The PDK used here is ASAP7 with modified .lib files: the timing, capacitance and power values were changed, while the .lef, .gds and wire RC files are unchanged. All results below are for the modified .lib, and differ from what the original PDK gives.

## config.mk

```make
export PLATFORM = asap7
export DESIGN_NAME = rhd_acq_sequencer_flat
export DESIGN_NICKNAME = d
export VERILOG_FILES = /design/src/rtl/rhd_acq_sequencer_if.sv /design/src/rtl/rhd_acq_sequencer.sv /design/src/flat_wrapper.sv
export SDC_FILE = /design/constraint.sdc
export NUM_CORES = 1
export LEC_CHECK = 0
export BUFFER_PORTS_ARGS = -buffer_cell BUFx2_ASAP7_75t_R
export CAP_MARGIN = 20
export CORE_MARGIN = 1.5
export CORE_UTILIZATION = 65
export CORNER = TC
export CTS_CLUSTER_DIAMETER = 10
export DETAILED_ROUTE_END_ITERATION = 8
export PLACE_DENSITY = 0.87
export SYNTH_ARGS = -nofsm -noshare
export SYNTH_HDL_FRONTEND = slang
export SYNTH_SLANG_ARGS = --single-unit
export TC_NLDM_LIB_FILES = /design/modified/asap7sc7p5t_AO_RVT_TT_nldm_211120.lib /design/modified/asap7sc7p5t_INVBUF_RVT_TT_nldm_220122.lib /design/modified/asap7sc7p5t_OA_RVT_TT_nldm_211120.lib /design/modified/asap7sc7p5t_SIMPLE_RVT_TT_nldm_211120.lib /design/modified/asap7sc7p5t_SEQ_RVT_TT_nldm_220123.lib
```

## constraint.sdc

```tcl
# times in ps, capacitances in fF
create_clock -name clk -period 915 [get_ports clk]
set_input_delay 91.5 -clock clk [delete_from_list [all_inputs] [get_ports clk]]
set_output_delay 91.5 -clock clk [all_outputs]
set_load 1 [all_outputs]
```

## src/rtl/rhd_acq_sequencer_if.sv

```systemverilog
// rtl/rhd_acq_sequencer_if.sv - SPI pins and result stream of the RHD acquisition sequencer
interface rhd_acq_sequencer_if;
  logic        CS;
  logic        SCLK;
  logic        MOSI;
  logic        MISO;
  logic [15:0] sample_lo;
  logic [15:0] sample_hi;
  logic [5:0]  sample_ch;
  logic        sample_valid;
  logic        sample_ready;

  modport master (
    output CS, SCLK, MOSI, sample_lo, sample_hi, sample_ch, sample_valid,
    input  MISO, sample_ready
  );

  modport slave (
    input  CS, SCLK, MOSI, sample_lo, sample_hi, sample_ch, sample_valid,
    output MISO, sample_ready
  );
endinterface

```

## src/rtl/rhd_acq_sequencer.sv

```systemverilog
// rtl/rhd_acq_sequencer.sv - round-robin CONVERT sequencer for one RHD chip
// Each frame's DDR pair answers the command sent two frames earlier; a 2-deep history supplies the tag.
module rhd_acq_sequencer #(
  parameter int NUM_CH    = 32,
  parameter int SCLK_HALF = 4,
  parameter int SAMPLE_LO = 3,
  parameter int SAMPLE_HI = 7,
  parameter int CS_LEAD   = 2,
  parameter int CS_TRAIL  = 2,
  parameter int CS_HIGH   = 8
) (
  input  logic                       clk,
  input  logic                       rstn,
  input  logic                       enable,
  rhd_acq_sequencer_if.master        bus,
  output logic                       sweep_done,
  output logic                       overrun,
  input  logic                       clear_overrun
);
  localparam int BIT_CYC = 2 * SCLK_HALF;
  localparam int TW      = $clog2(BIT_CYC);

  typedef enum logic [2:0] {S_IDLE, S_LEAD, S_SHIFT, S_TRAIL, S_GAP} state_t;

  state_t        state_q, state_d;
  logic [15:0]   cnt_q, cnt_d;
  logic [TW-1:0] t_q, t_d;
  logic [3:0]    bit_q, bit_d;
  logic [5:0]    ptr_q, ptr_d;
  logic [5:0]    hist0_q, hist0_d, hist1_q, hist1_d;
  logic [1:0]    prime_q, prime_d;
  logic [15:0]   lo_sr_q, lo_sr_d, hi_sr_q, hi_sr_d;
  logic [15:0]   lo_q, lo_d, hi_q, hi_d;
  logic [5:0]    ch_q, ch_d;
  logic          valid_q, valid_d, sweep_q, sweep_d, ovr_q, ovr_d;
  logic [15:0]   cmd_word;
  logic [5:0]    prev_ptr;

  assign cmd_word = {2'b00, ptr_q, 8'h00};
  // The pointer has already advanced at the end of TRAIL, so the frame's own channel is one behind.
  assign prev_ptr = (ptr_q == 6'd0) ? 6'(NUM_CH - 1) : ptr_q - 6'd1;

  always_comb begin
    state_d = state_q;
    cnt_d   = cnt_q;
    t_d     = t_q;
    bit_d   = bit_q;
    ptr_d   = ptr_q;
    prime_d = prime_q;
    hist0_d = hist0_q;
    hist1_d = hist1_q;
    lo_sr_d = lo_sr_q;
    hi_sr_d = hi_sr_q;
    lo_d    = lo_q;
    hi_d    = hi_q;
    ch_d    = ch_q;
    valid_d = valid_q;
    sweep_d = 1'b0;
    ovr_d   = ovr_q;
    if (clear_overrun) ovr_d = 1'b0;
    if (valid_q && bus.sample_ready) valid_d = 1'b0;
    unique case (state_q)
      S_IDLE: begin
        ptr_d   = 6'd0;
        prime_d = 2'd0;
        cnt_d   = 16'd0;
        if (enable) state_d = S_LEAD;
      end
      S_LEAD: begin
        if (cnt_q == 16'(CS_LEAD - 1)) begin
          cnt_d   = 16'd0;
          t_d     = '0;
          bit_d   = 4'd0;
          state_d = S_SHIFT;
        end else begin
          cnt_d = cnt_q + 16'd1;
        end
      end
      S_SHIFT: begin
        if (t_q == TW'(SAMPLE_LO)) lo_sr_d = {lo_sr_q[14:0], bus.MISO};
        if (t_q == TW'(SAMPLE_HI)) hi_sr_d = {hi_sr_q[14:0], bus.MISO};
        if (t_q == TW'(BIT_CYC - 1)) begin
          t_d   = '0;
          bit_d = bit_q + 4'd1;
          if (bit_q == 4'd15) state_d = S_TRAIL;
        end else begin
          t_d = t_q + 1'b1;
        end
      end
      S_TRAIL: begin
        if (cnt_q == 16'(CS_TRAIL - 1)) begin
          cnt_d   = 16'd0;
          ptr_d   = (ptr_q == 6'(NUM_CH - 1)) ? 6'd0 : ptr_q + 6'd1;
          state_d = S_GAP;
        end else begin
          cnt_d = cnt_q + 16'd1;
        end
      end
      S_GAP: begin
        if (cnt_q == 16'd0) begin
          if (prime_q == 2'd2) begin
            if (!valid_q || bus.sample_ready) begin
              lo_d    = lo_sr_q;
              hi_d    = hi_sr_q;
              ch_d    = hist1_q;
              valid_d = 1'b1;
              sweep_d = (hist1_q == 6'(NUM_CH - 1));
            end else begin
              ovr_d = 1'b1;
            end
          end else begin
            prime_d = prime_q + 2'd1;
          end
        end
        if (cnt_q == 16'(CS_HIGH - 1)) begin
          cnt_d   = 16'd0;
          hist1_d = hist0_q;
          hist0_d = prev_ptr;
          state_d = enable ? S_LEAD : S_IDLE;
        end else begin
          cnt_d = cnt_q + 16'd1;
        end
      end
      default: state_d = S_IDLE;
    endcase
  end

  always_ff @(posedge clk) begin
    if (!rstn) begin
      state_q <= S_IDLE;
      cnt_q   <= 16'd0;
      t_q     <= '0;
      bit_q   <= 4'd0;
      ptr_q   <= 6'd0;
      prime_q <= 2'd0;
      hist0_q <= 6'd0;
      hist1_q <= 6'd0;
      lo_sr_q <= 16'd0;
      hi_sr_q <= 16'd0;
      lo_q    <= 16'd0;
      hi_q    <= 16'd0;
      ch_q    <= 6'd0;
      valid_q <= 1'b0;
      sweep_q <= 1'b0;
      ovr_q   <= 1'b0;
    end else begin
      state_q <= state_d;
      cnt_q   <= cnt_d;
      t_q     <= t_d;
      bit_q   <= bit_d;
      ptr_q   <= ptr_d;
      prime_q <= prime_d;
      hist0_q <= hist0_d;
      hist1_q <= hist1_d;
      lo_sr_q <= lo_sr_d;
      hi_sr_q <= hi_sr_d;
      lo_q    <= lo_d;
      hi_q    <= hi_d;
      ch_q    <= ch_d;
      valid_q <= valid_d;
      sweep_q <= sweep_d;
      ovr_q   <= ovr_d;
    end
  end

  assign bus.CS           = !(state_q inside {S_LEAD, S_SHIFT, S_TRAIL});
  assign bus.SCLK         = (state_q == S_SHIFT) && (t_q >= TW'(SCLK_HALF));
  assign bus.MOSI         = (state_q == S_SHIFT) && cmd_word[4'd15 - bit_q];
  assign bus.sample_lo    = lo_q;
  assign bus.sample_hi    = hi_q;
  assign bus.sample_ch    = ch_q;
  assign bus.sample_valid = valid_q;
  assign sweep_done       = sweep_q;
  assign overrun          = ovr_q;
endmodule

```

## src/flat_wrapper.sv

```systemverilog
// flat-port wrapper written by rule: the top's interface ports become plain ports
module rhd_acq_sequencer_flat 
#(
  parameter int NUM_CH    = 32,
  parameter int SCLK_HALF = 4,
  parameter int SAMPLE_LO = 3,
  parameter int SAMPLE_HI = 7,
  parameter int CS_LEAD   = 2,
  parameter int CS_TRAIL  = 2,
  parameter int CS_HIGH   = 8
)
  (clk, rstn, enable, sweep_done, overrun, clear_overrun, bus_CS, bus_SCLK, bus_MOSI, bus_sample_lo, bus_sample_hi, bus_sample_ch, bus_sample_valid, bus_MISO, bus_sample_ready);
  rhd_acq_sequencer_if bus_i ();
  input  logic clk;
  input  logic rstn;
  input  logic enable;
  output logic sweep_done;
  output logic overrun;
  input  logic clear_overrun;
  output wire logic [$bits(bus_i.CS)-1:0] bus_CS;
  output wire logic [$bits(bus_i.SCLK)-1:0] bus_SCLK;
  output wire logic [$bits(bus_i.MOSI)-1:0] bus_MOSI;
  output wire logic [$bits(bus_i.sample_lo)-1:0] bus_sample_lo;
  output wire logic [$bits(bus_i.sample_hi)-1:0] bus_sample_hi;
  output wire logic [$bits(bus_i.sample_ch)-1:0] bus_sample_ch;
  output wire logic [$bits(bus_i.sample_valid)-1:0] bus_sample_valid;
  input wire logic [$bits(bus_i.MISO)-1:0] bus_MISO;
  input wire logic [$bits(bus_i.sample_ready)-1:0] bus_sample_ready;
  assign bus_CS = bus_i.CS;
  assign bus_SCLK = bus_i.SCLK;
  assign bus_MOSI = bus_i.MOSI;
  assign bus_sample_lo = bus_i.sample_lo;
  assign bus_sample_hi = bus_i.sample_hi;
  assign bus_sample_ch = bus_i.sample_ch;
  assign bus_sample_valid = bus_i.sample_valid;
  assign bus_i.MISO = bus_MISO;
  assign bus_i.sample_ready = bus_sample_ready;
  rhd_acq_sequencer #(.NUM_CH(NUM_CH), .SCLK_HALF(SCLK_HALF), .SAMPLE_LO(SAMPLE_LO), .SAMPLE_HI(SAMPLE_HI), .CS_LEAD(CS_LEAD), .CS_TRAIL(CS_TRAIL), .CS_HIGH(CS_HIGH)) u_core (.clk(clk), .rstn(rstn), .enable(enable), .bus(bus_i), .sweep_done(sweep_done), .overrun(overrun), .clear_overrun(clear_overrun));
endmodule
```

## asap7_excerpts/config.mk

```make
# Some lines of asap7/config.mk
# A value set with ?= is a default, which the design's own settings replace.
export DONT_USE_CELLS          = *x1p*_ASAP7* *xp*_ASAP7*
export DONT_USE_CELLS          += SDF* ICG*
export MIN_ROUTING_LAYER       ?= M2
export MIN_CLK_ROUTING_LAYER   ?= M4
export MAX_ROUTING_LAYER       ?= M7
```

## asap7_excerpts/tech.lef

```lef
# Some lines of asap7/lef/asap7_tech_1x_201209.lef
LAYER M1
  TYPE ROUTING ;
  DIRECTION VERTICAL ;
  PITCH 0.036 ;
  WIDTH 0.018 ;
END M1
LAYER M2
  TYPE ROUTING ;
  DIRECTION HORIZONTAL ;
  WIDTH 0.018 ;
  PITCH 0.045 0.036 ;
END M2
LAYER M3
  TYPE ROUTING ;
  DIRECTION VERTICAL ;
  PITCH 0.036 ;
  WIDTH 0.018 ;
END M3
LAYER M4
  TYPE ROUTING ;
  DIRECTION HORIZONTAL ;
  PITCH 0.048 ;
  WIDTH 0.024 ;
END M4
LAYER M5
  TYPE ROUTING ;
  DIRECTION VERTICAL ;
  PITCH 0.048 ;
  WIDTH 0.024 ;
END M5
LAYER M6
  TYPE ROUTING ;
  DIRECTION HORIZONTAL ;
  PITCH 0.064 ;
  WIDTH 0.032 ;
END M6
LAYER M7
  TYPE ROUTING ;
  DIRECTION VERTICAL ;
  PITCH 0.064 ;
  WIDTH 0.032 ;
  TYPE ROUTING ;
  DIRECTION VERTICAL ;
END M7
# Some lines of asap7/lef/asap7sc7p5t_28_R_1x_220121a.lef
SITE asap7sc7p5t
  CLASS CORE ;
  SIZE 0.054 BY 0.270 ;
END asap7sc7p5t
```

## asap7_excerpts/setRC.tcl

```tcl
# Some lines of asap7/setRC.tcl
# kohm/um and fF/um, for estimates until the routed wires are extracted.
set_layer_rc -layer M2 -resistance 4.62311E-02 -capacitance 1.84542E-01
set_layer_rc -layer M3 -resistance 3.63251E-02 -capacitance 1.53955E-01
set_layer_rc -layer M4 -resistance 2.03083E-02 -capacitance 1.89434E-01
set_layer_rc -layer M5 -resistance 1.93005E-02 -capacitance 1.71593E-01
set_layer_rc -layer M6 -resistance 1.18619E-02 -capacitance 1.76146E-01
set_layer_rc -layer M7 -resistance 1.25311E-02 -capacitance 1.47030E-01
set_wire_rc -signal -resistance 3.23151E-02 -capacitance 1.73323E-01
set_wire_rc -clock -resistance 5.13971E-02 -capacitance 1.44549E-01
```

## asap7_excerpts/modified/cells.lib

```liberty
/* Modified .lib (not the original ASAP7 values) */
/* An excerpt, not the whole library; the values are the modified ones that the flow read. Cells:
   for some kinds of gate, the type with the most total area after synthesis of run 1. It also
   covers part of the worst setup path after synthesis of run 1. Delay tables are given for some
   arcs of that path, cut to the rows and columns near its slews and loads. Of an arc's conditions,
   only those that set its delay on the path are kept. Further tables are examples, with their first
   few index points only. Units and nominal conditions, the same in each file, are given once.
   Everything else is left out. */
/* /design/modified/asap7sc7p5t_AO_RVT_TT_nldm_211120.lib (modified) */
library (asap7sc7p5t_AO_RVT_TT_nldm_211120) {
  delay_model : table_lookup;
  capacitive_load_unit (1,ff);
  leakage_power_unit : "1pW";
  time_unit : "1ps";
  voltage_unit : "1V";
  input_threshold_pct_fall : 50;
  input_threshold_pct_rise : 50;
  nom_voltage : 0.7;
  output_threshold_pct_fall : 50;
  output_threshold_pct_rise : 50;
  slew_lower_threshold_pct_fall : 10;
  slew_lower_threshold_pct_rise : 10;
  slew_upper_threshold_pct_fall : 90;
  slew_upper_threshold_pct_rise : 90;
  lu_table_template (delay_template_7x7_x1) {
    variable_1 : input_net_transition;
    variable_2 : total_output_net_capacitance;
  }
  cell (AO21x1_ASAP7_75t_R) {
    area : 0.08748;
    leakage_power () {
      value : 150.453;
    }
    pin (Y) {
      direction : output;
      function : "(A1 * A2) + (B)";
      timing () {
        related_pin : "A1";
        timing_sense : positive_unate;
        timing_type : combinational;
        cell_rise (delay_template_7x7_x1) {
          index_1 ("5, 10");
          index_2 ("0.72, 1.44");
          values ( \
            "30.2913, 36.2367", \
            "32.3041, 38.2466" \
          );
        }
      }
    }
    pin (A1) {
      direction : input;
      capacitance : 0.639429;
    }
    pin (A2) {
      direction : input;
      capacitance : 0.655523;
    }
    pin (B) {
      direction : input;
      capacitance : 0.656348;
    }
  }
}
/* /design/modified/asap7sc7p5t_INVBUF_RVT_TT_nldm_220122.lib (modified) */
library (asap7sc7p5t_INVBUF_RVT_TT_nldm_211120) {
  lu_table_template (delay_template_7x7_x1) {
    variable_1 : input_net_transition;
    variable_2 : total_output_net_capacitance;
  }
  power_lut_template (power_template_7x7_x1) {
    variable_1 : input_transition_time;
    variable_2 : total_output_net_capacitance;
  }
  cell (BUFx2_ASAP7_75t_R) {
    area : 0.0729;
    leakage_power () {
      value : 257.845;
    }
    pin (Y) {
      direction : output;
      function : "A";
      internal_power () {
        related_pin : "A";
        rise_power (power_template_7x7_x1) {
          index_1 ("5, 10");
          index_2 ("1.44, 2.88, 5.76");
          values ( \
            "0.147724, 0.154788, 0.161168", \
            "0.144626, 0.151104, 0.158328" \
          );
        }
      }
    }
    pin (A) {
      direction : input;
      capacitance : 0.470166;
    }
  }
  cell (BUFx4f_ASAP7_75t_R) {
    area : 0.11664;
    pin (Y) {
      direction : output;
      function : "A";
      timing () {
        related_pin : "A";
        timing_sense : positive_unate;
        timing_type : combinational;
        cell_fall (delay_template_7x7_x1) {
          index_1 ("20, 40");
          index_2 ("5.76, 11.52, 23.04");
          values ( \
            "40.9865, 49.2146, 64.4528", \
            "51.0075, 59.3913, 74.7504" \
          );
        }
      }
    }
    pin (A) {
      direction : input;
      capacitance : 0.883687;
    }
  }
  cell (INVx1_ASAP7_75t_R) {
    area : 0.04374;
    leakage_power () {
      value : 74.6918;
    }
    pin (Y) {
      direction : output;
      function : "!A";
      timing () {
        related_pin : "A";
        timing_sense : negative_unate;
        timing_type : combinational;
        cell_rise (delay_template_7x7_x1) {
          index_1 ("5, 10");
          index_2 ("0.72, 1.44, 2.88");
          values ( \
            "6.76901, 9.64443, 15.264", \
            "8.52537, 11.3836, 16.9666" \
          );
        }
      }
    }
    pin (A) {
      direction : input;
      capacitance : 0.756312;
    }
  }
}
/* /design/modified/asap7sc7p5t_OA_RVT_TT_nldm_211120.lib (modified) */
library (asap7sc7p5t_OA_RVT_TT_nldm_211120) {
  lu_table_template (delay_template_7x7_x1) {
    variable_1 : input_net_transition;
    variable_2 : total_output_net_capacitance;
  }
  power_lut_template (power_template_7x7_x1) {
    variable_1 : input_transition_time;
    variable_2 : total_output_net_capacitance;
  }
  cell (OA211x2_ASAP7_75t_R) {
    area : 0.11664;
    leakage_power () {
      value : 183.797;
    }
    pin (Y) {
      direction : output;
      function : "(A1 * B * C) + (A2 * B * C)";
      timing () {
        related_pin : "B";
        timing_sense : positive_unate;
        timing_type : combinational;
        when : "(A1 * !A2 * C)";
        cell_rise (delay_template_7x7_x1) {
          index_1 ("20, 40");
          index_2 ("1.44, 2.88, 5.76");
          values ( \
            "55.9091, 63.4853, 76.1408", \
            "64.5536, 71.9902, 84.7178" \
          );
        }
      }
      internal_power () {
        related_pin : "C";
        when : "(!A1 * A2 * B)";
        rise_power (power_template_7x7_x1) {
          index_1 ("5, 10");
          index_2 ("1.44, 2.88, 5.76");
          values ( \
            "0.207994, 0.214826, 0.223555", \
            "0.205816, 0.212802, 0.22213" \
          );
        }
      }
    }
    pin (A1) {
      direction : input;
      capacitance : 0.429521;
    }
    pin (A2) {
      direction : input;
      capacitance : 0.454879;
    }
    pin (B) {
      direction : input;
      capacitance : 0.346555;
    }
    pin (C) {
      direction : input;
      capacitance : 0.35592;
    }
  }
}
/* /design/modified/asap7sc7p5t_SIMPLE_RVT_TT_nldm_211120.lib (modified) */
library (asap7sc7p5t_SIMPLE_RVT_TT_nldm_211120) {
  lu_table_template (delay_template_7x7_x1) {
    variable_1 : input_net_transition;
    variable_2 : total_output_net_capacitance;
  }
  cell (AND3x1_ASAP7_75t_R) {
    area : 0.08748;
    leakage_power () {
      value : 136.026;
    }
    pin (Y) {
      direction : output;
      function : "(A * B * C)";
    }
    pin (A) {
      direction : input;
      capacitance : 0.701808;
    }
    pin (B) {
      direction : input;
      capacitance : 0.658088;
    }
    pin (C) {
      direction : input;
      capacitance : 0.657225;
    }
  }
  cell (AND4x2_ASAP7_75t_R) {
    area : 0.11664;
    pin (Y) {
      direction : output;
      function : "(A * B * C * D)";
      timing () {
        related_pin : "D";
        timing_sense : positive_unate;
        timing_type : combinational;
        cell_rise (delay_template_7x7_x1) {
          index_1 ("5, 10, 20");
          index_2 ("2.88, 5.76");
          values ( \
            "42.6069, 50.6543", \
            "43.6028, 51.6522", \
            "45.2721, 53.3255" \
          );
        }
      }
    }
    pin (A) {
      direction : input;
      capacitance : 0.706981;
    }
    pin (B) {
      direction : input;
      capacitance : 0.655874;
    }
    pin (C) {
      direction : input;
      capacitance : 0.652933;
    }
    pin (D) {
      direction : input;
      capacitance : 0.673321;
    }
  }
  cell (NAND2x1_ASAP7_75t_R) {
    area : 0.08748;
    leakage_power () {
      value : 184.296;
    }
    pin (Y) {
      direction : output;
      function : "(!A) + (!B)";
    }
    pin (A) {
      direction : input;
      capacitance : 1.01989;
    }
    pin (B) {
      direction : input;
      capacitance : 1.02004;
    }
  }
  cell (NAND3x1_ASAP7_75t_R) {
    area : 0.16038;
    pin (Y) {
      direction : output;
      function : "(!A) + (!B) + (!C)";
      timing () {
        related_pin : "A";
        timing_sense : negative_unate;
        timing_type : combinational;
        cell_fall (delay_template_7x7_x1) {
          index_1 ("20, 40, 80");
          index_2 ("1.44, 2.88, 5.76");
          values ( \
            "17.8054, 23.8478, 34.6161", \
            "22.585, 30.6008, 43.1968", \
            "27.8989, 38.8883, 55.7526" \
          );
        }
      }
    }
    pin (A) {
      direction : input;
      capacitance : 1.33239;
    }
    pin (B) {
      direction : input;
      capacitance : 1.29814;
    }
    pin (C) {
      direction : input;
      capacitance : 1.24424;
    }
  }
  cell (NOR2x1_ASAP7_75t_R) {
    area : 0.08748;
    leakage_power () {
      value : 152.637;
    }
    pin (Y) {
      direction : output;
      function : "(!A * !B)";
      timing () {
        related_pin : "A";
        timing_sense : negative_unate;
        timing_type : combinational;
        cell_rise (delay_template_7x7_x1) {
          index_1 ("5, 10");
          index_2 ("0.72, 1.44, 2.88");
          values ( \
            "9.02126, 11.7484, 17.1208", \
            "10.4828, 13.2314, 18.6318" \
          );
        }
      }
    }
    pin (A) {
      direction : input;
      capacitance : 1.1816;
    }
    pin (B) {
      direction : input;
      capacitance : 1.20027;
    }
  }
  cell (OR3x1_ASAP7_75t_R) {
    area : 0.08748;
    leakage_power () {
      value : 125.459;
    }
    pin (Y) {
      direction : output;
      function : "(A) + (B) + (C)";
    }
    pin (A) {
      direction : input;
      capacitance : 0.67432;
    }
    pin (B) {
      direction : input;
      capacitance : 0.630491;
    }
    pin (C) {
      direction : input;
      capacitance : 0.630817;
    }
  }
  cell (OR4x1_ASAP7_75t_R) {
    area : 0.10206;
    pin (Y) {
      direction : output;
      function : "(A) + (B) + (C) + (D)";
      timing () {
        related_pin : "C";
        timing_sense : positive_unate;
        timing_type : combinational;
        cell_fall (delay_template_7x7_x1) {
          index_1 ("20, 40, 80");
          index_2 ("0.72, 1.44, 2.88");
          values ( \
            "41.3863, 45.7174, 52.7016", \
            "45.4761, 49.7933, 56.7662", \
            "51.839, 56.349, 63.5941" \
          );
        }
      }
    }
    pin (A) {
      direction : input;
      capacitance : 0.679639;
    }
    pin (B) {
      direction : input;
      capacitance : 0.629115;
    }
    pin (C) {
      direction : input;
      capacitance : 0.624466;
    }
    pin (D) {
      direction : input;
      capacitance : 0.646644;
    }
  }
  cell (XOR2x2_ASAP7_75t_R) {
    area : 0.16038;
    leakage_power () {
      value : 270.403;
    }
    pin (Y) {
      direction : output;
      function : "(A * !B) + (!A * B)";
      timing () {
        related_pin : "A";
        timing_sense : positive_unate;
        timing_type : combinational;
        when : "!B";
        cell_rise (delay_template_7x7_x1) {
          index_1 ("5, 10");
          index_2 ("1.44, 2.88, 5.76");
          values ( \
            "25.757, 30.1253, 37.6118", \
            "27.1058, 31.4711, 38.9575" \
          );
        }
      }
    }
    pin (A) {
      direction : input;
      capacitance : 0.911629;
    }
    pin (B) {
      direction : input;
      capacitance : 0.962311;
    }
  }
}
/* /design/modified/asap7sc7p5t_SEQ_RVT_TT_nldm_220123.lib (modified) */
library (asap7sc7p5t_SEQ_RVT_TT_nldm_220123) {
  lu_table_template (delay_template_7x7) {
    variable_1 : input_net_transition;
    variable_2 : total_output_net_capacitance;
  }
  power_lut_template (passive_power_template_7x1) {
    variable_1 : input_transition_time;
  }
  cell (DFFHQNx1_ASAP7_75t_R) {
    area : 0.2916;
    leakage_power () {
      value : 505.421;
    }
    pin (QN) {
      direction : output;
      function : "IQN";
      timing () {
        related_pin : "CLK";
        timing_sense : non_unate;
        timing_type : rising_edge;
        cell_rise (delay_template_7x7) {
          index_1 ("5, 10");
          index_2 ("0.72, 1.44");
          values ( \
            "46.4167, 51.2409", \
            "48.1252, 52.9548" \
          );
        }
      }
    }
    pin (CLK) {
      direction : input;
      capacitance : 0.403526;
      internal_power () {
        when : "(!D * !QN)";
        fall_power (passive_power_template_7x1) {
          index_1 ("5, 10, 20");
          values ( \
            "0.338564, 0.336539, 0.333059" \
          );
        }
      }
    }
    pin (D) {
      direction : input;
      capacitance : 0.474999;
    }
    ff (IQN,IQNN) {
      clocked_on : "CLK";
      next_state : "!D";
    }
  }
}
```

Results with the modified .lib:
# After elaboration in Yosys (flattened, before gate mapping)
# Cells that the tools add are included.
classes:
  n_addsub: 7
  multipliers: 0
  div_mod_pow: 0
  order_cmp: 2
  n_eq_ne: 20
  shift: 0
  n_mux: 36
  bitwise: 0
  reduce_logical: 25
ops:
  columns: ["operator", "count"]
  rows:
  - ["$pmux W16 S3", 1]
  - ["$mux W16", 2]
  - ["$mux W3", 8]
  - ["$mux W6", 3]
  - ["$add A16 B1 Y16 const B", 1]
  - ["$eq A16 B1 Y1 const B", 1]
  - ["$eq A16 B3 Y1 const B", 1]
  - ["$logic_not A16 Y1", 1]
  - ["$pmux W3 S5", 1]
  - ["$eq A6 B5 Y1 const B", 2]
  - ["$mux W1", 12]
  - ["$ne A2 B1 Y1 const B", 6]
  - ["$pmux W6 S2", 1]
  - ["$reduce_and A2 Y1", 5]
  - ["$eq A3 B2 Y1 const B", 3]
  - ["$mux W4", 2]
  - ["$pmux W4 S2", 1]
  - ["$add A6 B1 Y6 const B", 1]
  - ["$eq A3 B3 Y1 const B", 2]
  - ["$logic_not A6 Y1", 1]
  - ["$pmux W3 S2", 1]
  - ["$reduce_and A3 Y1", 2]
  - ["$reduce_and A6 Y1", 1]
  - ["$reduce_bool A2 Y1", 3]
  - ["other kinds (22)", 28]
word_totals:
  register_bits: 119
  latchBits: 0
  ramBits: 0
  rom_bits: 0
  inputBits: 6
  out_inout_bits: 44
  word_cells: 106
  n_memories: 0

# Depth between registers and ports, before layout
# Gate-level depths: netlist of run 1.
depth:
  word_depth: 6
  ltp_mapped: 10
  ltp_nobuf: 5

# Least setup slack after synthesis of run 1
# Ideal clock, no wire load.
synth_timing:
  path_type: "register to register"
  startpoint: "register u_core.cnt_q[7]"
  endpoint: "register u_core.hist1_q[1]"
  setup_ps: 20.0
  arrival_time_ps: 403.0
  required_time_ps: 895.0
  slack_ps: 492.0
  stages_incl_launch_ff: 10
  n_path_buf: 4
  period_less_slack_ps: 423.0
  path_cell_list: "DFFHQNx1 BUFx6f AND4x2 NAND3x1 OR4x1 BUFx3 BUFx4f NAND2x1 OA211x2 BUFx2"
synth_via:
  elab_chain_cells: 2
synth_lines:
  columns: ["element", "line_no", "text"]
  rows:
  - ["from (decl)", "rhd_acq_sequencer.sv:26", "logic [15:0] cnt_q, cnt_d;"]
  - ["from (signal assigned)", "rhd_acq_sequencer.sv:148", "cnt_q <= cnt_d;"]
  - ["$eq A16 B3 Y1", "rhd_acq_sequencer.sv:115", "if (cnt_q == 16'(CS_HIGH - 1)) begin"]
  - ["$reduce_and A2 Y1 (no line)", null, null]
  - ["to (signal assigned)", "rhd_acq_sequencer.sv:154", "hist1_q <= hist1_d;"]
  - ["to (decl)", "rhd_acq_sequencer.sv:30", "logic [5:0] hist0_q, hist0_d, hist1_q, hist1_d;"]
# No other way between the ends.
# A chain may end at the register's enable or synchronous reset.

# Worst setup path after layout of run 1
layout_timing:
  startpoint: "register u_core.state_q[2]"
  endpoint: "output bus_MOSI"
layout_via:
  elab_chain_cells: 2
layout_lines:
  columns: ["element", "line_no", "text"]
  rows:
  - ["from (decl)", "rhd_acq_sequencer.sv:25", "state_t state_q, state_d;"]
  - ["from (signal assigned)", "rhd_acq_sequencer.sv:147", "state_q <= state_d;"]
  - ["$eq A3 B2 Y1", "rhd_acq_sequencer.sv:168", "assign bus.MOSI = (state_q == S_SHIFT) && cmd_word[4'd15 - bit_q];"]
  - ["$logic_and A1 B1 Y1", "rhd_acq_sequencer.sv:168", null]
  - ["to (decl)", "flat_wrapper.sv:22", "output wire logic [$bits(bus_i.MOSI)-1:0] bus_MOSI;"]
# No other way between the ends.

# Cells and area after synthesis of run 1, for the excerpt's cell types
synth_cells_by_type:
  columns: ["cell_type", "count", "total_area_um2"]
  rows:
  - ["DFFHQNx1", 119, 34.700]
  - ["OA211x2", 89, 10.381]
  - ["BUFx2", 104, 7.582]
  - ["NAND2x1", 86, 7.523]
  - ["INVx1", 95, 4.155]
  - ["AO21x1", 22, 1.925]
  - ["AND3x1", 21, 1.837]
  - ["OR3x1", 20, 1.750]
  - ["OR4x1", 13, 1.327]
  - ["XOR2x2", 7, 1.123]
  - ["NOR2x1", 9, 0.787]
  - ["NAND3x1", 3, 0.481]
  - ["BUFx4f", 2, 0.233]
  - ["AND4x2", 1, 0.117]
  - ["other types (16)", 101, 11.066]
  - ["all cells", 692, 84.987]

# Cell delays on the worst setup path before layout of run 1
# Ideal clock, no wire load.
synth_launch:
  path_type: "register to register"
  launch_clock_arrival_ps: 0.0
synth_arcs:
  columns: ["cell_type", "arc", "edge_in_out", "input_transition_ps", "output_load_fF", "arc_delay_ps", "t_out_ps"]
  rows:
  - ["DFFHQNx1", "CLK -> QN", "rise -> rise", 0.0, 1.06, 47.0, 47.0]
  - ["BUFx6f", "A -> Y", "rise -> rise", 20.9, 4.43, 33.6, 80.6]
  - ["AND4x2", "D -> Y", "rise -> rise", 17.5, 5.33, 51.7, 132.2]
  - ["NAND3x1", "A -> Y", "rise -> fall", 35.8, 4.20, 34.8, 167.0]
  - ["OR4x1", "C -> Y", "fall -> fall", 49.3, 0.55, 46.0, 213.0]
  - ["BUFx3", "A -> Y", "fall -> fall", 14.1, 5.52, 40.3, 253.3]
  - ["BUFx4f", "A -> Y", "fall -> fall", 26.8, 8.50, 48.4, 301.7]
  - ["NAND2x1", "B -> Y", "fall -> rise", 30.2, 0.35, 18.0, 319.7]
  - ["OA211x2", "B -> Y", "rise -> rise", 23.1, 0.47, 52.2, 371.9]
  - ["BUFx2", "A -> Y", "rise -> rise", 19.2, 0.48, 31.2, 403.0]
synth_path_end:
  arrival_time_ps: 403.0
  required_time_ps: 895.0
  slack_ps: 492.0

Results with the modified .lib:
==> out/results.ini, run 1 <==
[place]
postPlaceCellArea_sq_um = 80.7
port_buffers = 49
gp_congestion = 0.525
place_hpwl_um = 847
pre_cts_ws_ps = 481

[layout]
final_common_cell = DFFHQNx1
fillerInstances = 611
final_net_count = 637
layout.area.seq_sq_um = 34.7
antenna_cells = 0
syn2layout_area_growth_pct = 0.463
multiInputGateArea_sq_um = 35.5
fin_area_sq_um = 85.4
drive_above_1_share_pct = 33.3
layout_common_cells = 119 x DFFHQNx1, 99 x INVx1, 89 x OA211x2

[setup_path]
start_kind = register
critPathMaxFanout = 24
cp_cell_sequence = AND2x2 -> AND2x2 -> AND4x1 -> BUFx2
reg2reg_from = u_core.state_q[1]
reg2reg_slack_ps = 461
timing_worst_setup_path_type = reg2out
cp.required_ps = 824
crit_slowest_cell = DFFHQNx1
cpMostUsedCell = AND2x2
critPathArrivalTime_ps = 422
r2r_cells = 6
end_kind = output port
worstReg2RegEnd = u_core.bus.sample_ch[1]
worst_path_largest_cell_delay_ps = 94

[global_routing]
grt_max_degree = 77
grt_overflow = 0
first_global_vias = 4637
grt_pass1_wl_um = 2020
grt_usage_pct = 7.23

[clock_tree]
cts.htree.levels = 4
clk_pin_slew_ps = 22
root_buffer = BUFx4
worstSkewPairLatency_ps = 136
cts_tree = done
clk_path_buf_depth = 2
cts_made_buffers = 17
hold_buffers = 0
cts_resized = 0
postCtsSetupBuffers = 0
cts_sinks = 119

[die]
fp.dieW_um = 14.4
core-area_sq_um = 126
rows = 41
die_area_sq_um = 208
die_h_um = 14.4
io_pins = 50
start_util_pct = 67.4

[detailed_routing]
dr_total_vias = 5082
drt-initial-drc-count = 143
wl_m4_um = 96
m2_length_um = 469
post_drt_wl_per_cell_um = 1.68
route.detailed.drc = 0
firstDrtPassIters = 4
postRouteAntennaNets = 0
dr_wl_m3_um = 627
avgViaCountPerCell = 7.01
finalWirelength_um = 1220

[sta]
finalSetupTns_ps = 0
period_share_pct = 56.2
finalSetupViolCount = 0
relSlewSlack_pct = 36.5
worstMarginPinSlew_ps = 203
slew_viol_final = 0
hold_violations = 0
layout_min_cycle_time_ps = 514
fmax_ghz = 1.95
setup_ws_ps = 401
fin_skew_ps = 9.31
rsz0062_at_grt = no

[hold_path]
hold_path_class = in2reg
hold_depth = 3
whs_endpoint = u_core.overrun
hold_path.startpoint = clear_overrun

[synthesis]
synth.avg_cell_area_sq_um = 0.123
syn_nets = 698
syn_area_sq_um = 85.0
yosysWarnings = 1
ys_ff_latch = 119
ys_types = 30
synthCells = 692
yosysSeqAreaShare_pct = 40.8

[power_and_ir_drop]
ir_worst_vdd_uv = 1030
leakagePower_nw = 149
p_per_area_mw_per_mm2 = 3500
p_total_uw = 299

[flow_run]
max_cap_violations = 0

[run_status]
status = complete, no violations

-- through the flow --
| stage | utilization, % | std cells | hold WS (ps) |
|---|---|---|---|
| after floorplan | - | 692 | 61.3 |
| after global placement | 63.9 | 694 | 63.6 |
| after detailed placement | 63.9 | 694 | 64.3 |
| after CTS | 67.7 | 725 | 12.6 |
| after global routing | 67.7 | 725 | 6.33 |
| final | 67.7 | 725 | 12.7 |
-- where the power goes --
part | internal [mW] | total (mW) | switching (mW)
sequential | 0.0931 | 0.0997 | 0.00648
combinational | 0.0239 | 0.0610 | 0.0369
clock | 0.0834 | 0.138 | 0.0544
-- per-layer routing --
layer | part of all wire (%) | track usage, % | up-vias
M7 | 0 | 0 | -
M3 | 51 | 14.6 | 233
M2 | 38 | 15.5 | 2726
M5 | 2.1 | 2.43 | 0
M1 | - | - | 2086
M6 | 0 | 0 | 0
M4 | 7.9 | 2.97 | 37
-- cells by family after synthesis --
group	after synthesis	synth area share, %
buffers and inverters	228	17.4
AND/OR/NAND/NOR	193	20.9
AO/OA/AOI/OAI	140	18.6
flip-flops	119	40.8
XOR/XNOR	12	2.26
-- critical path: cells and delay by family, from the launching register on --
kind	cells	cell delay, ps
buf+inv	1	33
flops	1	94
simple gates	3	158
-- area by class of cell --
cell class	count	share of cell area (%)
Clock buffer	22	4.99
Clock inverter	9	0.546
Inverter	96	4.94
Multi-Input combinational cell	345	41.5
Sequential cell	119	40.6
Tap cell	82	2.80
Timing Repair Buffer	52	4.56
-- how the worst max path moves through the flow --
stage,start,endpoint,cells after the start,slack (ps)
floorplan,u_core.cnt_q[7],u_core.hist1_q[1],9,492
global placement,rstn,u_core.hi_sr_q[5],3,484
detailed placement,rstn,u_core.bus.sample_hi[9],3,481
CTS,u_core.state_q[2],bus_MOSI,4,397
global route,u_core.state_q[2],bus_MOSI,4,383
finish,u_core.state_q[2],bus_MOSI,4,401
-- registers in the layout, summed over array words and instances, names as in the netlist, 2 cells and up --
signal / cells
u_core.hist1_q: 6
u_core.bus.sample_hi: 16
u_core.bus.sample_ch: 6
u_core.state_q: 3
u_core.cnt_q: 16
u_core.prime_q: 2
u_core.hi_sr_q: 16
u_core.bus.sample_lo: 16
u_core.ptr_q: 6
u_core.hist0_q: 6
u_core.lo_sr_q: 16
u_core.t_q: 3
u_core.bit_q: 4
-- Yosys cell counts --
cell	instances	area share, %
INVx2	1	0.069
NAND2x1	86	8.9
DFFHQNx1	119	41
AO21x1	22	2.3
AND3x1	21	2.2
BUFx4f	2	0.27
AND4x1	13	1.6
INVx1	95	4.9
NAND3x1	3	0.57
AOI211x1	4	0.82
XNOR2x2	5	0.94
OR5x1	3	0.41
AND2x2	17	1.7
OAI21x1	10	1.4
NOR3x1	1	0.19
AOI21x1	4	0.55
BUFx3	21	2.2
BUFx12f	2	0.62
BUFx6f	3	0.51
BUFx2	104	8.9
NOR2x1	9	0.93
AND4x2	1	0.14
OR3x1	20	2.1
XOR2x2	7	1.3
OR2x2	4	0.41
OA33x2	1	0.17
OA211x2	89	12
AND5x1	2	0.27
OR4x1	13	1.6
OA21x2	10	1.2
(Power assumes the default switching activity.)
==> run 2: changes to the inputs <==
Settings changed: CORE_UTILIZATION 65 to 60, PLACE_DENSITY 0.87 to 0.81.
Clock period 915 ps to 495 ps, I/O delays scaled along.
Results with the modified .lib:
==> run 2 against run 1 <==
  * Wire length shrank 0.57%
  * Combinational power grew 85%
  * Clock skew is essentially flat
  * Sequential share of layout area shrank 0.19 points
  * Design area grew 0.48%
  * Total power grew 77%
  * Register-to-register slack lost 400 ps
  * First-iteration DRC count grew 4.9%
  * Critical endpoint unchanged
  * Largest cell class unchanged
  * Setup slack lost 380 ps
  * Critical path type unchanged
  * Global-route usage shrank 0.42 points
  * Count of clock-buffer cells in the layout is the same
==> out/results.ini, run 2 (synthesis gave the netlist of run 1 again) <==
[detailed_routing]
postRouteAntennaNets = 0  ; unchanged
route.detailed.drc = 0  ; unchanged
drt-initial-drc-count = 150  ; was 143
finalWirelength_um = 1210  ; was 1220 um
post_drt_wl_per_cell_um = 1.65  ; was 1.68 um
dr_total_vias = 5003  ; was 5,082
avgViaCountPerCell = 6.80  ; was 7.01
firstDrtPassIters = 4  ; unchanged

[power_and_ir_drop]
ir_worst_vdd_uv = 2390  ; was 1030 uV
p_per_area_mw_per_mm2 = 6140  ; was 3500 mW/mm^2
leakagePower_nw = 150  ; was 149 nW

[sta]
worstMarginPinSlew_ps = 202  ; was 203 ps
period_share_pct = 96.0
slew_viol_final = 0  ; unchanged
fmax_ghz = 2.10
hold_slack_ps = 20.9  ; was 12.7 ps
layout_min_cycle_time_ps = 475
rsz0062_at_grt = no  ; unchanged
finalSetupViolCount = 0  ; unchanged
finalSetupTns_ps = 0  ; unchanged
relSlewSlack_pct = 36.8  ; was 36.5%
fin_skew_ps = 9.34  ; was 9.31 ps
hold_violations = 0  ; unchanged

[global_routing]
grt_usage_pct = 6.81  ; was 7.23%
grt_overflow = 0  ; unchanged
grt_pass1_wl_um = 2060  ; was 2020 um
grt_max_degree = 69  ; was 77
first_global_vias = 4717  ; was 4,637

[setup_path]
cp_cell_sequence = AND2x2 -> AND2x2 -> AND4x1 -> BUFx2  ; unchanged
cp.required_ps = 446  ; was 824 ps
r2r_cells = 4  ; was 6
start_kind = register  ; unchanged
critPathMaxFanout = 24  ; unchanged
worst_path_largest_cell_delay_ps = 96  ; was 94 ps
crit_slowest_cell = DFFHQNx1  ; unchanged
end_kind = output port  ; unchanged
critPathArrivalTime_ps = 426  ; was 422 ps
cpMostUsedCell = AND2x2  ; unchanged
timing_worst_setup_path_type = reg2out  ; unchanged

[clock_tree]
cts_sinks = 119  ; unchanged
root_buffer = BUFx4  ; unchanged
clk_pin_slew_ps = 21  ; was 22 ps
cts.htree.levels = 4  ; unchanged
worstSkewPairLatency_ps = 134  ; was 136 ps
cts_tree = done  ; unchanged
clk_path_buf_depth = 2  ; unchanged
cts_made_buffers = 17  ; unchanged
cts_resized = 0  ; unchanged
hold_buffers = 6  ; was 0
postCtsSetupBuffers = 0  ; unchanged

[die]
die_h_um = 14.9  ; was 14.4 um
rows = 43  ; was 41
core-area_sq_um = 138  ; was 126 sq um
start_util_pct = 61.6  ; was 67.4%
fp.dieW_um = 14.9  ; was 14.4 um
io_pins = 50  ; unchanged
die_area_sq_um = 222  ; was 208 sq um

[place]
port_buffers = 49  ; unchanged
place_hpwl_um = 864  ; was 847 um
gp_congestion = 0.516  ; was 0.525

[hold_path]
hold_depth = 5  ; was 3
hold_path_class = in2reg  ; unchanged

[layout]
final_common_cell = DFFHQNx1  ; unchanged
syn2layout_area_growth_pct = 0.943  ; was 0.463%
drive_above_1_share_pct = 33.8  ; was 33.3%
antenna_cells = 0  ; unchanged
layout_common_cells = 119 x DFFHQNx1, 100 x INVx1, 89 x OA211x2  ; was 119 x DFFHQNx1, 99 x INVx1, 89 x OA211x2
final_net_count = 646  ; was 637
fillerInstances = 679  ; was 611

[run_status]
status = complete, no violations  ; unchanged

[flow_run]
max_cap_violations = 0  ; unchanged

-- run 2: area by class of cell --
cell class	count	area (sq um)	area share, %
tap	86	2.51	2.92
multi-input combinational	345	35.5	41.3
clock buffer	22	3.86	4.50
clock inverter	7	0.335	0.391
sequential	119	34.7	40.4
timing repair buffer	61	4.71	5.49
inverter	96	4.21	4.91
-- run 2: critical path, delay by kind of cell (launching register included) --
family                 cells  cell delay, ps
and+or+nand+nor            3             160
DFF                        1              96
buffers and inverters      1              34
-- run 2: path summary, 6_finish.rpt --
path                                        start                      end  slack [ps]
worst max-delay path            u_core.state_q[2]                 bus_MOSI          20
worst min-delay path             bus_sample_ready  u_core.bus.sample_valid          21
worst max register to register    u_core.cnt_q[8]        u_core.hist1_q[2]          61
worst min register to register  u_core.hist1_q[5]        u_core.sweep_done          59
-- run 2: metal layers --
| metal | share of wire (%) | vias up | routed length, um | GRT usage [%] |
|---|---|---|---|---|
| M1 | - | 2102 | - | - |
| M2 | 41 | 2630 | 493 | 14.9 |
| M4 | 6.8 | 38 | 83 | 2.83 |
| M6 | 0 | 0 | 0 | 0 |
| M5 | 2.0 | 0 | 24 | 1.80 |
| M7 | 0 | - | 0 | 0 |
| M3 | 50 | 233 | 610 | 13.6 |
-- run 2: power by group --
group	total, mW	internal, mW	switching, mW
clock network	0.229	0.137	0.0927
registers	0.184	0.172	0.0122
logic	0.113	0.0448	0.0682
-- run 2: through the flow --
stage	utilization, %	power [mW]	instance area, sq um	worst slack (ps)	instances
3_3_place_gp	58.8	0.301	81.2	79.2	701
5_1_grt	62.2	0.546	85.8	3.67	736
6_report	62.2	0.527	85.8	19.7	736
3_5_place_dp	58.8	0.303	81.2	72.3	701
4_1_cts	62.2	0.529	85.8	17.7	736
2_1_floorplan	-	0.301	85.0	72.0	692
